## src/rtl/dvp_pattern_tx.sv

```systemverilog
// OV7670-style DVP transmitter: counter-based frame timing with a four-way RGB565 test-pattern engine.
// Optional per-frame byte checksum output frame_sum is enabled by defining DVP_FRAME_CHECKSUM_EN.
module dvp_pattern_tx #(
   parameter int unsigned H_ACTIVE = 640,
   parameter int unsigned H_TOTAL  = 1568,
   parameter int unsigned V_SYNC   = 3,
   parameter int unsigned V_BP     = 17,
   parameter int unsigned V_ACTIVE = 480,
   parameter int unsigned V_TOTAL  = 510
) (
   input  logic        PCLK,
   input  logic        rst_n,
   input  logic        en,
   input  logic [1:0]  pattern_sel,
   input  logic [15:0] solid_rgb,
   output logic        VSYNC,
   output logic        HREF,
   output logic [7:0]  DVP_data,
   output logic        frame_done,
   output logic [15:0] frame_cnt
`ifdef DVP_FRAME_CHECKSUM_EN
   ,
   output logic [15:0] frame_sum
`endif
);

   localparam int unsigned HW      = (H_TOTAL > 1) ? $clog2(H_TOTAL) : 1;
   localparam int unsigned VW      = (V_TOTAL > 1) ? $clog2(V_TOTAL) : 1;
   localparam int unsigned BAR_W   = H_ACTIVE / 8;
   localparam int unsigned BW      = (BAR_W > 1) ? $clog2(BAR_W) : 1;
   localparam int unsigned V_ACT_S = V_SYNC + V_BP;
   localparam int unsigned V_ACT_E = V_SYNC + V_BP + V_ACTIVE;

   typedef enum logic [2:0] {
      IDLE   = 3'd0,
      SYNC   = 3'd1,
      BP     = 3'd2,
      ACTIVE = 3'd3,
      FP     = 3'd4
   } state_t;

   state_t          r_state;
   logic [HW-1:0]   r_h;
   logic [VW-1:0]   r_v;
   logic [1:0]      r_sel;
   logic [15:0]     r_solid;
   logic [7:0]      r_cnt8;
   logic [5:0]      r_x;
   logic [4:0]      r_y;
   logic [BW-1:0]   r_bar_px;
   logic [2:0]      r_bar_idx;

   logic            w_start;
   logic            w_run;
   logic [HW-1:0]   w_h_nxt;
   logic [VW-1:0]   w_v_nxt;
   state_t          w_state_nxt;
   logic            w_href;
   logic            w_vsync;
   logic            w_done;
   logic [1:0]      w_sel;
   logic [15:0]     w_solid;
   logic [7:0]      w_cnt_cur;
   logic [5:0]      w_x_cur;
   logic [4:0]      w_y_cur;
   logic [BW-1:0]   w_bar_px_cur;
   logic [2:0]      w_bar_idx_cur;
   logic [15:0]     w_pix;
   logic [7:0]      w_byte;
   logic            w_px_adv;
   logic            w_line_end;

   // Next (h,v) position; frame_done marks the current cycle as the last of the frame.
   always_comb begin
      w_start = 1'b0;
      w_run   = 1'b0;
      w_h_nxt = '0;
      w_v_nxt = '0;
      if (r_state == IDLE || frame_done) begin
         w_start = en;
         w_run   = en;
      end else begin
         w_run = 1'b1;
         if (r_h == HW'(H_TOTAL - 1)) begin
            w_h_nxt = '0;
            w_v_nxt = r_v + 1'b1;
         end else begin
            w_h_nxt = r_h + 1'b1;
            w_v_nxt = r_v;
         end
      end
   end

   // Region decode and timing outputs for the position being loaded.
   always_comb begin
      w_state_nxt = IDLE;
      if (w_run) begin
         if (w_v_nxt < VW'(V_SYNC))
            w_state_nxt = SYNC;
         else if (w_v_nxt < VW'(V_ACT_S))
            w_state_nxt = BP;
         else if (w_v_nxt < VW'(V_ACT_E))
            w_state_nxt = ACTIVE;
         else
            w_state_nxt = FP;
      end
      w_vsync    = (w_state_nxt == SYNC);
      w_href     = (w_state_nxt == ACTIVE) && (w_h_nxt < HW'(2 * H_ACTIVE));
      w_done     = w_run && (w_v_nxt == VW'(V_TOTAL - 1)) && (w_h_nxt == HW'(H_TOTAL - 1));
      w_px_adv   = w_href && w_h_nxt[0];
      w_line_end = w_href && (w_h_nxt == HW'(2 * H_ACTIVE - 1));
   end

   // Pattern engine; trackers are treated as cleared on the frame-start edge.
   always_comb begin
      w_sel         = w_start ? pattern_sel : r_sel;
      w_solid       = w_start ? solid_rgb   : r_solid;
      w_cnt_cur     = w_start ? 8'h00       : r_cnt8;
      w_x_cur       = w_start ? 6'd0        : r_x;
      w_y_cur       = w_start ? 5'd0        : r_y;
      w_bar_px_cur  = w_start ? '0          : r_bar_px;
      w_bar_idx_cur = w_start ? 3'd0        : r_bar_idx;
      w_pix         = 16'h0000;
      case (w_sel)
         2'd1: begin
            case (w_bar_idx_cur)
               3'd0:    w_pix = 16'hFFFF;
               3'd1:    w_pix = 16'hFFE0;
               3'd2:    w_pix = 16'h07FF;
               3'd3:    w_pix = 16'h07E0;
               3'd4:    w_pix = 16'hF81F;
               3'd5:    w_pix = 16'hF800;
               3'd6:    w_pix = 16'h001F;
               default: w_pix = 16'h0000;
            endcase
         end
         2'd2:    w_pix = w_solid;
         2'd3:    w_pix = {w_y_cur, w_x_cur, w_x_cur[4:0]};
         default: w_pix = 16'h0000;
      endcase
      if (w_sel == 2'd0)
         w_byte = w_cnt_cur;
      else
         w_byte = w_h_nxt[0] ? w_pix[7:0] : w_pix[15:8];
   end

   always_ff @(negedge PCLK or negedge rst_n) begin
      if (!rst_n) begin
         r_state    <= IDLE;
         r_h        <= '0;
         r_v        <= '0;
         r_sel      <= 2'd0;
         r_solid    <= 16'h0000;
         r_cnt8     <= 8'h00;
         r_x        <= 6'd0;
         r_y        <= 5'd0;
         r_bar_px   <= '0;
         r_bar_idx  <= 3'd0;
         VSYNC      <= 1'b0;
         HREF       <= 1'b0;
         DVP_data   <= 8'h00;
         frame_done <= 1'b0;
         frame_cnt  <= 16'h0000;
      end else begin
         r_state    <= w_state_nxt;
         r_h        <= w_h_nxt;
         r_v        <= w_v_nxt;
         VSYNC      <= w_vsync;
         HREF       <= w_href;
         DVP_data   <= w_href ? w_byte : 8'h00;
         frame_done <= w_done;
         if (frame_done)
            frame_cnt <= frame_cnt + 16'd1;
         if (w_start) begin
            r_sel   <= pattern_sel;
            r_solid <= solid_rgb;
         end
         r_cnt8 <= w_href ? (w_cnt_cur + 8'd1) : w_cnt_cur;
         // Pixel trackers advance after the low byte; they rewind at the last byte of a line.
         if (w_line_end) begin
            r_x       <= 6'd0;
            r_bar_px  <= '0;
            r_bar_idx <= 3'd0;
            r_y       <= w_y_cur + 5'd1;
         end else if (w_px_adv) begin
            r_x <= w_x_cur + 6'd1;
            r_y <= w_y_cur;
            if (w_bar_px_cur == BW'(BAR_W - 1)) begin
               r_bar_px  <= '0;
               r_bar_idx <= w_bar_idx_cur + 3'd1;
            end else begin
               r_bar_px  <= w_bar_px_cur + 1'b1;
               r_bar_idx <= w_bar_idx_cur;
            end
         end else begin
            r_x       <= w_x_cur;
            r_y       <= w_y_cur;
            r_bar_px  <= w_bar_px_cur;
            r_bar_idx <= w_bar_idx_cur;
         end
      end
   end

`ifdef DVP_FRAME_CHECKSUM_EN
   logic [15:0] r_acc;

   // Running sum of transmitted bytes, published when frame_cnt advances.
   always_ff @(negedge PCLK or negedge rst_n) begin
      if (!rst_n) begin
         r_acc     <= 16'h0000;
         frame_sum <= 16'h0000;
      end else begin
         r_acc <= (w_start ? 16'h0000 : r_acc) + (w_href ? {8'h00, w_byte} : 16'h0000);
         if (frame_done)
            frame_sum <= r_acc;
      end
   end
`endif

endmodule

```

## config.mk

```make
export PLATFORM = ihp-sg13g2
export DESIGN_NAME = dvp_pattern_tx
export DESIGN_NICKNAME = d
export VERILOG_FILES = /design/src/rtl/dvp_pattern_tx.sv
export SDC_FILE = /design/constraint.sdc
export NUM_CORES = 1
export LEC_CHECK = 0
export BUFFER_PORTS_ARGS = -buffer_cell sg13g2_buf_4
export CORE_UTILIZATION = 40
export DETAILED_ROUTE_END_ITERATION = 8
export REMOVE_ABC_BUFFERS = 1
export SLEW_MARGIN = 20
export SYNTH_ARGS = -nofsm -noshare
export SYNTH_HDL_FRONTEND = slang
export SYNTH_SLANG_ARGS = --single-unit
```

## constraint.sdc

```tcl
create_clock -name PCLK -period 2.02 [get_ports PCLK]
set_input_delay 0.202 -clock PCLK [delete_from_list [all_inputs] [get_ports PCLK]]
set_output_delay 0.202 -clock PCLK [all_outputs]
set_load 0.01 [all_outputs]
```

# Yosys cells after proc, flatten, opt, wreduce, memory -nomap -nowiden
# Cells that the tools add are included.
op_classes:
  n_addsub: 8
  n_lt_le_gt_ge: 4
  n_eq_ne: 16
  n_mux: 32
  n_reduce_logical: 9
ops:
  columns: ["cell", "count"]
  rows:
  - ["case mux 16 bit (7 select lines)", 1]
  - ["case mux 16 bit (3 select lines)", 1]
  - ["two-way mux 8 bit", 5]
  - ["== test 11 bit (second input constant)", 3]
  - ["two-way mux 7 bit", 4]
  - ["two-way mux 3 bit", 8]
  - ["two-way mux 11 bit", 2]
  - ["two-way mux 6 bit", 3]
  - ["two-way mux 9 bit", 2]
  - ["adder 16 x 1 -> 16 bit (second input constant)", 1]
  - ["two-way mux 16 bit", 1]
  - ["adder 11 x 1 -> 11 bit (second input constant)", 1]
  - ["less-than comparator 11 bit (second input constant)", 1]
  - ["two-way mux 5 bit", 2]
  - ["adder 9 x 1 -> 9 bit (second input constant)", 1]
  - ["== test 3 x 2 -> 1 bit (second input constant)", 3]
  - ["== test 3 bit (second input constant)", 3]
  - ["== test 9 bit (second input constant)", 1]
  - ["less-than comparator 9 x 2 -> 1 bit (second input constant)", 1]
  - ["less-than comparator 9 x 5 -> 1 bit (second input constant)", 1]
  - ["less-than comparator 9 bit (second input constant)", 1]
  - ["adder 8 x 1 -> 8 bit (second input constant)", 1]
  - ["adder 7 x 1 -> 7 bit (second input constant)", 1]
  - ["== test 7 bit (second input constant)", 1]
  - ["other kinds (12)", 20]
totals:
  reg_bits: 97
  inputBits: 21
  out_inout_bits: 27
  word_cells: 84

# Depth between registers and ports, before layout
# Gate-level depths: netlist of the first run.
depth:
  ltp_word: 13
  ltp_mapped: 12
  depth_no_buf: 9

==> metrics.csv, run 1 <==
stage,metric,value,unit
sta,hold_viol,0,
synthesis,ys_ff_latch,97,
die,rows,39,
final_layout,diodes,0,
global_route,antenna_found_initial,0,
final_layout,final_area,11600,µm²
synthesis,syn-cell-area,9080,µm²
detailed_routing,wl_metal2,9.71,mm
die,dieWidth,186,µm
worst_setup_path,cp.required,1.20,ns
clocking,cts_tree,built,
worst_setup_path,arrival,1.25,ns
clocking,clk_path_buf_depth,2,
worst_setup_path,r2r_cells,8,
placement,hpwl,12.6,mm
hold_path,min_path_type,reg -> reg,
detailed_routing,routed.top_layer,Metal5,
hold_path,min_from,frame_cnt[15],
synthesis,ys.flop_type,dfrbpq_1,
worst_setup_path,crit_path_end_kind,flop,
final_layout,fin_cells,729,
sta,rsz0062_at_grt,true,
global_route,grtUsageTotal,7.08,%
placement,placed_area,10200,µm²
clocking,clock_sinks,97,
sta,worst-slew-pin-transition,0.320,ns
pwr,power_density,418,nW/µm²
hold_path,hold_end,frame_cnt[15],
worst_setup_path,critical-path-top-delay-family,compound AO/OA/AOI/OAI gates,
status,status,finished with violations,
worst_setup_path,cp_cell_sequence,"buf_8, o21ai_1, buf_8, mux2_1, nand2b_2, o21ai_1, buf_2, a221oi_1, o21ai_1, and2_1",
hold_path,whs_path_depth,1,
placement,dp_slack,-0.426,ns
detailed_routing,wl_metal4,631,µm
global_route,grt_pass1_wl,28.4,mm
job,drv_cap,0,
clocking,numCtsBuffers,17,
synthesis,synth.avg_cell_area,18.0,µm²
sta,skew,0.0161,ns
sta,drv_slew,0,
clocking,ctsHoldBuffers,0,
clocking,path_clk_slew,0.03,ns
final_layout,area_growth_syn_to_layout,27.2,%
sta,final-setup-viol-count,6,
synthesis,synth_seq_area_share,52.3,%
placement,portBuffers,47,
worst_setup_path,crit_buf_inv,3,
die,dieArea,34500,µm²
worst_setup_path,crit_type,in -> reg,
worst_setup_path,r2r_end,r_y[4],
clocking,htreeDepth,4,
worst_setup_path,critical_path.max_fanout,5,
die,die_h,186,µm
die,start_util,41.0,%
pwr,p_leak,0.741,µW
global_route,grt_max_degree,17,
status,violations,"fanout limit, setup timing",
synthesis,yosys_warnings,1,
worst_setup_path,crit_path_start_kind,input port,
detailed_routing,metal3_length,6.90,mm
final_layout,final_util,52.2,%
detailed_routing,drt-total-wl,17.3,mm
clocking,clk_latency,0.32,ns
worst_setup_path,worst_path_max_delay_cell,mux2_1,
synthesis,synthCells,504,
sta,timing.hold.ws,0.287,ns
detailed_routing,drtIter0Drc,225,
detailed_routing,drcViolationCount,0,
sta,slew_headroom,87.2,%
sta,finalWorstSetupSlack,-0.0409,ns
worst_setup_path,r2r-start,r_h[1],
die,tap_cells,0,
placement,gp_congestion,0.449,
worst_setup_path,slowest_delay,0.17,ns
worst_setup_path,r2r_slack,0.14,ns
detailed_routing,ant_nets,0,
detailed_routing,wire_per_inst,23.7,µm
final_layout,drive_gt1_share,15.1,%
clocking,cts-root-buf,buf_8,
die,ios,48,
placement,place_inst,600,
detailed_routing,vias,4352,
final_layout,finish.net_count,737,
detailed_routing,via_per_inst,5.97,
global_route,overflow,0,
worst_setup_path,worst_path_most_repeated_cell,o21ai_1,
sta,drv_fanout,1,
pwr,worst_ir_drop_vdd,4.21,mV
synthesis,ys_types,35,
worst_setup_path,startpoint,en,
die,coreArea,22100,µm²
global_route,grt_pass1_vias,4454,
detailed_routing,drt_pre_antenna_iters,5,
==> power breakdown <==
group | total (µW) | switching, µW | internal, µW
clock | 2250 | 885 | 1360
sequential | 2520 | 0 | 2520
combinational | 63.1 | 32.9 | 30.2
==> kinds of logic after synthesis <==
logic type / Yosys count / share of synthesized area (%)
AND/OR/NAND/NOR: 212 / 22.0
flip-flops: 97 / 52.3
AO/OA/AOI/OAI: 73 / 7.97
XOR/XNOR: 50 / 7.99
buffers and inverters: 47 / 4.73
multiplexers: 25 / 4.99
==> registers in the layout (all words and copies together) (netlist names) <==
register    flops
DVP_data        8
HREF            1
VSYNC           1
frame_cnt      16
frame_done      1
r_bar_idx       3
r_bar_px        7
r_cnt8          8
r_h            11
r_sel           2
r_solid        16
r_state         3
r_v             9
r_x             6
r_y             5
==> per-stage QoR <==
stage	TNS [ns]	power (µW)
after floorplan	-11.61	2750
after global routing	-0.453	5050
after detailed placement	-7.27	2810
after global placement	-6.22	2810
after CTS	-0.133	4840
final	-0.127	4830
==> worst register-to-register path, stage by stage, from the launching register on <==
cell and delay [ns]:
dfrbpq_1 0.24, nand4_1 0.22, nor2_2 0.11, nand4_1 0.17
a221oi_1 0.23, a21o_2 0.18, and3_2 0.25, nand4_1 0.18
mux2_1 0.18
==> how the worst max path moves through the flow <==
stage / end / slack (ns) / depth (start not counted)
finish: DVP_data[4] / -0.04 / 10
global route: DVP_data[7] / -0.08 / 10
CTS: DVP_data[4] / -0.04 / 10
detailed placement: DVP_data[4] / -0.43 / 9
global placement: DVP_data[4] / -0.36 / 9
floorplan: DVP_data[4] / -0.83 / 7
==> cells in the mapped netlist (2+ instances only) <==
master	number	share of area, %
nand2_1	33	2.6
a21oi_1	30	3.0
o21ai_1	29	2.9
and2_1	19	1.9
nor3_1	10	1.0
buf_2	7	0.70
or4_1	2	0.32
and4_1	7	1.1
nor2_1	46	3.7
and3_1	9	1.3
nand2b_1	5	0.50
buf_4	3	0.48
or3_1	9	1.3
a21o_1	4	0.56
nand3b_1	8	1.1
nor2b_1	10	1.0
nand4_1	20	2.4
buf_1	17	1.4
xor2_1	25	4.0
or2_1	2	0.20
a221oi_1	7	1.1
inv_1	15	0.90
nor4_1	7	0.84
xnor2_1	25	4.0
dfrbpq_1	97	52
a22oi_1	2	0.24
nand3_1	20	2.0
mux2_1	25	5.0
buf_8	5	1.3
==> what timing repair did <==
action	in CTS	in global routing
setup buffers	1	0
setup endpoints to repair	8	14
gates resized for setup	2	5
pin swaps	7	0
==> per-layer routing <==
layer   vias up  track usage (%)
Metal3      112             9.95
Metal5        -                0
Metal1     2261                -
Metal2     1977             19.2
Metal4        2            0.221
==> placed cells by master, fill, tap and decap left out, drive strengths merged, types with 25 or more instances in the layout <==
master,count
inv,126
buf,146
dfrbpq,97
nor2,47
xnor2,25
o21ai,29
xor2,25
nand2,33
a21oi,30
mux2,25
==> area by class of cell <==
cell class | count | area [µm²]
timing repair buffer | 129 | 1450
clock buffer | 17 | 749
multi-input combinational | 360 | 3920
fill | 1242 | 10600
inverter | 14 | 76.2
clock inverter | 112 | 610
sequential | 97 | 4750
(Power assumes the default switching activity.)
==> run 2: changes to the inputs <==
Settings changed: REMOVE_ABC_BUFFERS 1 to default.
==> run 2 against run 1 <==
Against the previous run:
- the flow still finishes with violations (fanout limit, setup timing)
- clock skew grew 0.014 ns
- worst hold slack got worse by 0.0028 ns
- combinational power up 3%
- count of clock-buffer cells in the layout unchanged
==> metrics.csv, run 2 (synthesis gave the netlist of run 1 again) <==
stage,metric,value,unit,change
hold_path,hold_end,frame_cnt[12],,
final_layout,drive_gt1_share,15.9,%,+0.78 points
placement,portBuffers,47,,unchanged
final_layout,diodes,0,,unchanged
detailed_routing,drtIter0Drc,308,,+37%
sta,hold_viol,0,,unchanged
worst_setup_path,cp.required,1.21,ns,about the same
hold_path,min_path_type,reg -> reg,,
pwr,p_leak,0.739,µW,-0.37%
detailed_routing,metal3_length,6.87,mm,-0.46%
pwr,intPower,3910,µW,about the same
clocking,path_clk_slew,0.03,ns,about the same
global_route,grtUsageTotal,6.93,%,-0.15 points
placement,gp_congestion,0.444,,-1.2%
worst_setup_path,arrival,1.28,ns,+0.03 ns
synthesis,synth_nets,525,,
sta,slew_headroom,87.2,%,about the same
sta,drv_slew,0,,unchanged
worst_setup_path,critical_path.max_fanout,5,,unchanged
sta,finalWorstSetupSlack,-0.0769,ns,-0.0359 ns
job,drv_cap,0,,unchanged
sta,skew,0.0297,ns,+0.0136 ns
clocking,cts_tree,built,,
global_route,overflow,0,,unchanged
global_route,grt_pass1_wl,27.8,mm,-1.9%
final_layout,top_regs,"frame_cnt (16), r_solid (16), r_h (11)",,
sta,rsz0062_at_grt,true,,
final_layout,final_common_cell,inv_1,,
final_layout,final_util,52.5,%,+0.31 points
worst_setup_path,crit_path_end_kind,flop,,
detailed_routing,wl_metal2,9.94,mm,+2.4%
die,dieArea,34500,µm²,unchanged
detailed_routing,wl_metal4,543,µm,-14%
die,rows,39,,unchanged
pwr,netSwitchingFraction,18.7,%,-0.35 points
clocking,htreeDepth,4,,unchanged
detailed_routing,wire_per_inst,23.7,µm,+0.34%
worst_setup_path,crit_type,in -> reg,,
pwr,power_frac_seq,52.4,%,+0.2 points
hold_path,whs_path_depth,1,,unchanged
global_route,grt_max_degree,17,,unchanged
detailed_routing,ant_nets,0,,unchanged
worst_setup_path,r2r-start,r_h[0],,
die,die_h,186,µm,unchanged
pwr,p_clk_share,46.3,%,-0.2 points
pwr,pwr-share-comb,1.3,%,about the same
detailed_routing,drcViolationCount,0,,unchanged
sta,final-setup-viol-count,7,,+1
final_layout,n_fill_cell,1224,,-1.4%
die,tap_cells,0,,unchanged
detailed_routing,drt_pre_antenna_iters,5,,unchanged
sta,drv_fanout,1,,unchanged
pwr,switching_power,898,µW,-2.2%
global_route,grt_pass1_vias,4318,,-3.1%
pwr,worst_ir_drop_vdd,7.37,mV,+75%
status,violations,"fanout limit, setup timing",,
clocking,clk_latency,0.33,ns,about the same
detailed_routing,vias,4268,,-1.9%
die,start_util,41.0,%,unchanged
clocking,clk_path_buf_depth,2,,unchanged
die,coreArea,22100,µm²,unchanged
die,ios,48,,unchanged
final_layout,area_growth_syn_to_layout,28.0,%,
final_layout,final_cell_mix,"inv_1, dfrbpq_1, buf_1, buf_4, nor2_1",,
worst_setup_path,crit_path_start_kind,input port,,
clocking,clock_sinks,97,,unchanged
sta,worst-slew-pin-transition,0.321,ns,+0.00177 ns
detailed_routing,drt-total-wl,17.4,mm,+0.61%
hold_path,min_from,frame_cnt[12],,
clocking,cts-root-buf,buf_8,,
sta,finalSetupTns,-0.301,ns,-0.174 ns
global_route,antenna_found_initial,0,,unchanged
final_layout,finish.net_count,739,,+0.27%
worst_setup_path,r2r_cells,10,,+2
clocking,numCtsBuffers,17,,unchanged
die,dieWidth,186,µm,unchanged
worst_setup_path,r2r_end,r_cnt8[0],,
placement,hpwl,12.6,mm,-0.29%
pwr,power_density,414,nW/µm²,-0.95%
detailed_routing,via_per_inst,5.84,,-2.2%
status,status,finished with violations,,
worst_setup_path,r2r_slack,0.12,ns,-0.02 ns
-- run 2: cell count changes in the layout (fill, tap and decap cells not counted), sizes merged --
cell / change
buf: +2
-- run 2: worst max path at each step --
stage | from | to | slack, ns | depth (start not counted)
2_1_floorplan | en | DVP_data[3] | -0.21 | 9
3_3_place_gp | en | DVP_data[3] | -0.37 | 9
3_5_place_dp | en | DVP_data[5] | -0.55 | 9
4_1_cts | en | DVP_data[5] | -0.09 | 9
5_1_grt | en | DVP_data[6] | -0.16 | 10
6_report | en | DVP_data[6] | -0.08 | 10
-- run 2: repair_timing --
action / CTS / global route
pin swaps: 4 / 10
endpoints found under the setup margin: 9 / 31
gates resized for setup: 11 / 16
setup buffers: 4 / 10
hold buffers: 0 / 0
-- run 2: layer usage --
metal   vias to the layer above  part of all wire [%]  track usage [%]
Metal5                        -                     0                0
Metal2                     1884                    57             18.6
Metal4                        0                   3.1            0.195
Metal3                      116                    40             9.88
Metal1                     2268                     -                -
-- run 2: power groups by stage --
| stage | combinational, µW | sequential [µW] | clock [µW] |
|---|---|---|---|
| finish | 64.8 | 2520 | 2230 |
| global route | 70.1 | 2520 | 2420 |
| CTS | 66.0 | 2520 | 2240 |
| detailed placement | 64.8 | 2540 | 207 |
| global placement | 63.6 | 2540 | 207 |
| floorplan | 1.96 | 2540 | 207 |
-- run 2: through the flow --
| step | cells | cell area, µm² | setup slack (ns) | hold WS (ns) | total power, µW |
|---|---|---|---|---|---|
| floorplan | 504 | 9100 | -0.206 | 0.281 | 2750 |
| global placement | 590 | 10000 | -0.370 | 0.276 | 2810 |
| detailed placement | 591 | 10100 | -0.548 | 0.282 | 2810 |
| CTS | 723 | 11500 | -0.0923 | 0.290 | 4830 |
| global route | 731 | 11600 | -0.162 | 0.302 | 5000 |
| finish | 731 | 11600 | -0.0769 | 0.284 | 4810 |
-- run 2: critical path, stage by stage --
cell and delay (ns):
buf_8 0.06, o21ai_1 0.11, mux2_1 0.24, nand2b_2 0.14
o21ai_1 0.10, buf_2 0.12, buf_2 0.09, a21oi_2 0.03
o21ai_1 0.09, and2_1 0.10
-- run 2: area by class of cell --
class,instances,area (µm²),area share [%]
timing repair buffer,131,1470,12.6
inverter,14,76.2,0.655
multi-input combinational,360,3970,34.2
clock buffer,17,749,6.45
clock inverter,112,610,5.24
sequential,97,4750,40.9
==> run 3: changes to the inputs <==
Settings changed: CELL_PAD_IN_SITES_DETAIL_PLACEMENT from default to 1, CELL_PAD_IN_SITES_GLOBAL_PLACEMENT from default to 2, MAX_ROUTING_LAYER from default to Metal4, PLACE_DENSITY_LB_ADDON from default to 0.1.
==> run 3 against run 2 <==
Against the previous run:
- the run still ends with fanout limit, setup timing unresolved
- sequential share of layout area is 0.13 points lower
- combinational power is 6.8% higher
- flip-flop and latch count stayed put
- clock power hardly changed
- count of clock-buffer cells in the layout stayed put
- routed wire length is 10% higher
- final cell count stayed put
- sequential power hardly changed
- final area is 0.28% higher
- worst hold slack worse by 0.0048 ns
- setup slack worse by 0.020 ns
- power is 0.42% higher
- critical endpoint is now DVP_data[7]
==> metrics.csv, run 3 (synthesis gave the netlist of run 1 again) <==
stage,metric,value,unit,change
detailed_routing,drt-total-wl,19.2,mm,+10%
final_layout,area_growth_syn_to_layout,28.3,%,
sta,finalWorstSetupSlack,-0.0964,ns,-0.0195 ns
clocking,cts_tree,built,,
clocking,path_clk_slew,0.02,ns,about the same
detailed_routing,wl_metal4,138,µm,-75%
worst_setup_path,crit_path_start_kind,input port,,
detailed_routing,vias,4202,,-1.5%
final_layout,final_common_cell,inv_1,,
pwr,power,4830,µW,+0.42%
final_layout,drive_gt1_share,16.1,%,+0.27 points
die,die_h,186,µm,unchanged
worst_setup_path,critical_path.max_fanout,8,,+3
die,coreArea,22100,µm²,unchanged
sta,worst-slew-pin-transition,0.289,ns,-0.0325 ns
die,ios,48,,unchanged
worst_setup_path,cp.required,1.21,ns,about the same
synthesis,synth_nets,525,,unchanged
die,rows,39,,unchanged
sta,drv_fanout,1,,unchanged
detailed_routing,via_per_inst,5.75,,-1.5%
clocking,numCtsBuffers,17,,unchanged
pwr,worst_ir_drop_vdd,2.16,mV,-71%
global_route,grt_pass1_vias,4493,,+4.1%
clocking,ctsHoldBuffers,0,,unchanged
worst_setup_path,crit_type,in -> reg,,
worst_setup_path,arrival,1.30,ns,+0.02 ns
status,status,finished with violations,,
final_layout,final_cell_mix,"inv_1, dfrbpq_1, buf_4, buf_1, nor2_1",,
global_route,grtUsageTotal,10.8,%,+3.8 points
clocking,clk_path_buf_depth,2,,unchanged
final_layout,diodes,0,,unchanged
job,drv_cap,0,,unchanged
detailed_routing,wire_per_inst,26.2,µm,+10%
final_layout,finish.net_count,739,,unchanged
clocking,clk_latency,0.32,ns,about the same
worst_setup_path,crit_path_end_kind,flop,,
hold_path,min_path_type,reg -> reg,,
placement,gp_congestion,0.536,,+21%
sta,skew,0.0150,ns,-0.0147 ns
detailed_routing,wl_metal2,10.4,mm,+4.4%
sta,drv_slew,0,,unchanged
clocking,htreeDepth,4,,unchanged
die,dieWidth,186,µm,unchanged
detailed_routing,drt_pre_antenna_iters,4,,-1
die,tap_cells,0,,unchanged
placement,portBuffers,47,,unchanged
pwr,p_leak,0.667,µW,-9.6%
global_route,grt_max_degree,17,,unchanged
detailed_routing,drcViolationCount,0,,unchanged
detailed_routing,ant_nets,0,,unchanged
die,start_util,41.0,%,unchanged
global_route,overflow,0,,unchanged
global_route,antenna_found_initial,0,,unchanged
detailed_routing,metal3_length,8.65,mm,+26%
sta,slew_headroom,88.5,%,+1.3 points
status,violations,"fanout limit, setup timing",,
detailed_routing,drtIter0Drc,184,,-40%
clocking,cts-root-buf,buf_8,,
sta,rsz0062_at_grt,true,,
placement,hpwl,14.2,mm,+13%
clocking,clock_sinks,97,,unchanged
pwr,power_density,414,nW/µm²,+0.13%
sta,finalSetupTns,-0.545,ns,-0.244 ns
final_layout,top_regs,"frame_cnt (16), r_solid (16), r_h (11)",,
global_route,grt_pass1_wl,30.4,mm,+9.1%
sta,hold_viol,0,,unchanged
die,dieArea,34500,µm²,unchanged
sta,final-setup-viol-count,8,,+1
## run 3: metal layers
metal | up-vias | part of all wire, % | global-route usage (%)
Metal3 | 31 | 45 | 12.4
Metal2 | 1900 | 54 | 19.3
Metal4 | 0 | 0.72 | 0
Metal5 | - | 0 | -
Metal1 | 2271 | - | -
## run 3: final timing paths
path | cells after the start | endpoint | slack [ns] | startpoint
worst max-delay path | 11 | DVP_data[7] | -0.1 | en
worst min-delay path | 1 | frame_cnt[15] | 0.28 | frame_cnt[15]
worst max register to register | 10 | r_bar_idx[2] | 0.16 | r_h[2]
worst min register to register | 1 | frame_cnt[15] | 0.28 | frame_cnt[15]
max in group asynchronous | 3 | r_h[7] | 0.51 | rst_n
min in group asynchronous | 2 | r_v[0] | 1.22 | rst_n
## run 3: power breakdown
| part | switching [µW] | internal [µW] |
|---|---|---|
| Combinational | 35.8 | 33.3 |
| Clock | 882 | 1360 |
| Sequential | 0 | 2520 |
| Total | 918 | 3910 |
## run 3: timing repair
item / 4_1_cts / 5_1_grt
setup endpoints to repair: 14 / 23
pin swaps: 1 / 8
setup buffers: 2 / 8
gates resized for setup: 11 / 16
## run 3: per-stage QoR
step	cell area, µm²	util [%]	worst slack [ns]	hold WS (ns)	instances
CTS	11600	52.2	-0.0917	0.285	723
detailed placement	10100	45.7	-0.499	0.276	593
global placement	10100	45.7	-0.443	0.277	593
finish	11700	52.6	-0.0964	0.279	731
floorplan	9100	-	-0.206	0.281	504
global route	11700	52.6	-0.145	0.302	731
## run 3: cell type report
type | instances | area (µm²)
Inverter | 14 | 76.2
Clock inverter | 112 | 610
Timing Repair Buffer | 131 | 1520
Multi-Input combinational cell | 360 | 3950
Fill cell | 1465 | 10500
Sequential cell | 97 | 4750
Clock buffer | 17 | 749
## run 3: critical path: stages
cell and delay (ns):
buf_16 0.06, o21ai_1 0.08, buf_8 0.13, mux2_1 0.17
buf_1 0.08, buf_2 0.08, nor2b_2 0.09, buf_8 0.08
a221oi_1 0.17, o21ai_1 0.10, and2_1 0.08
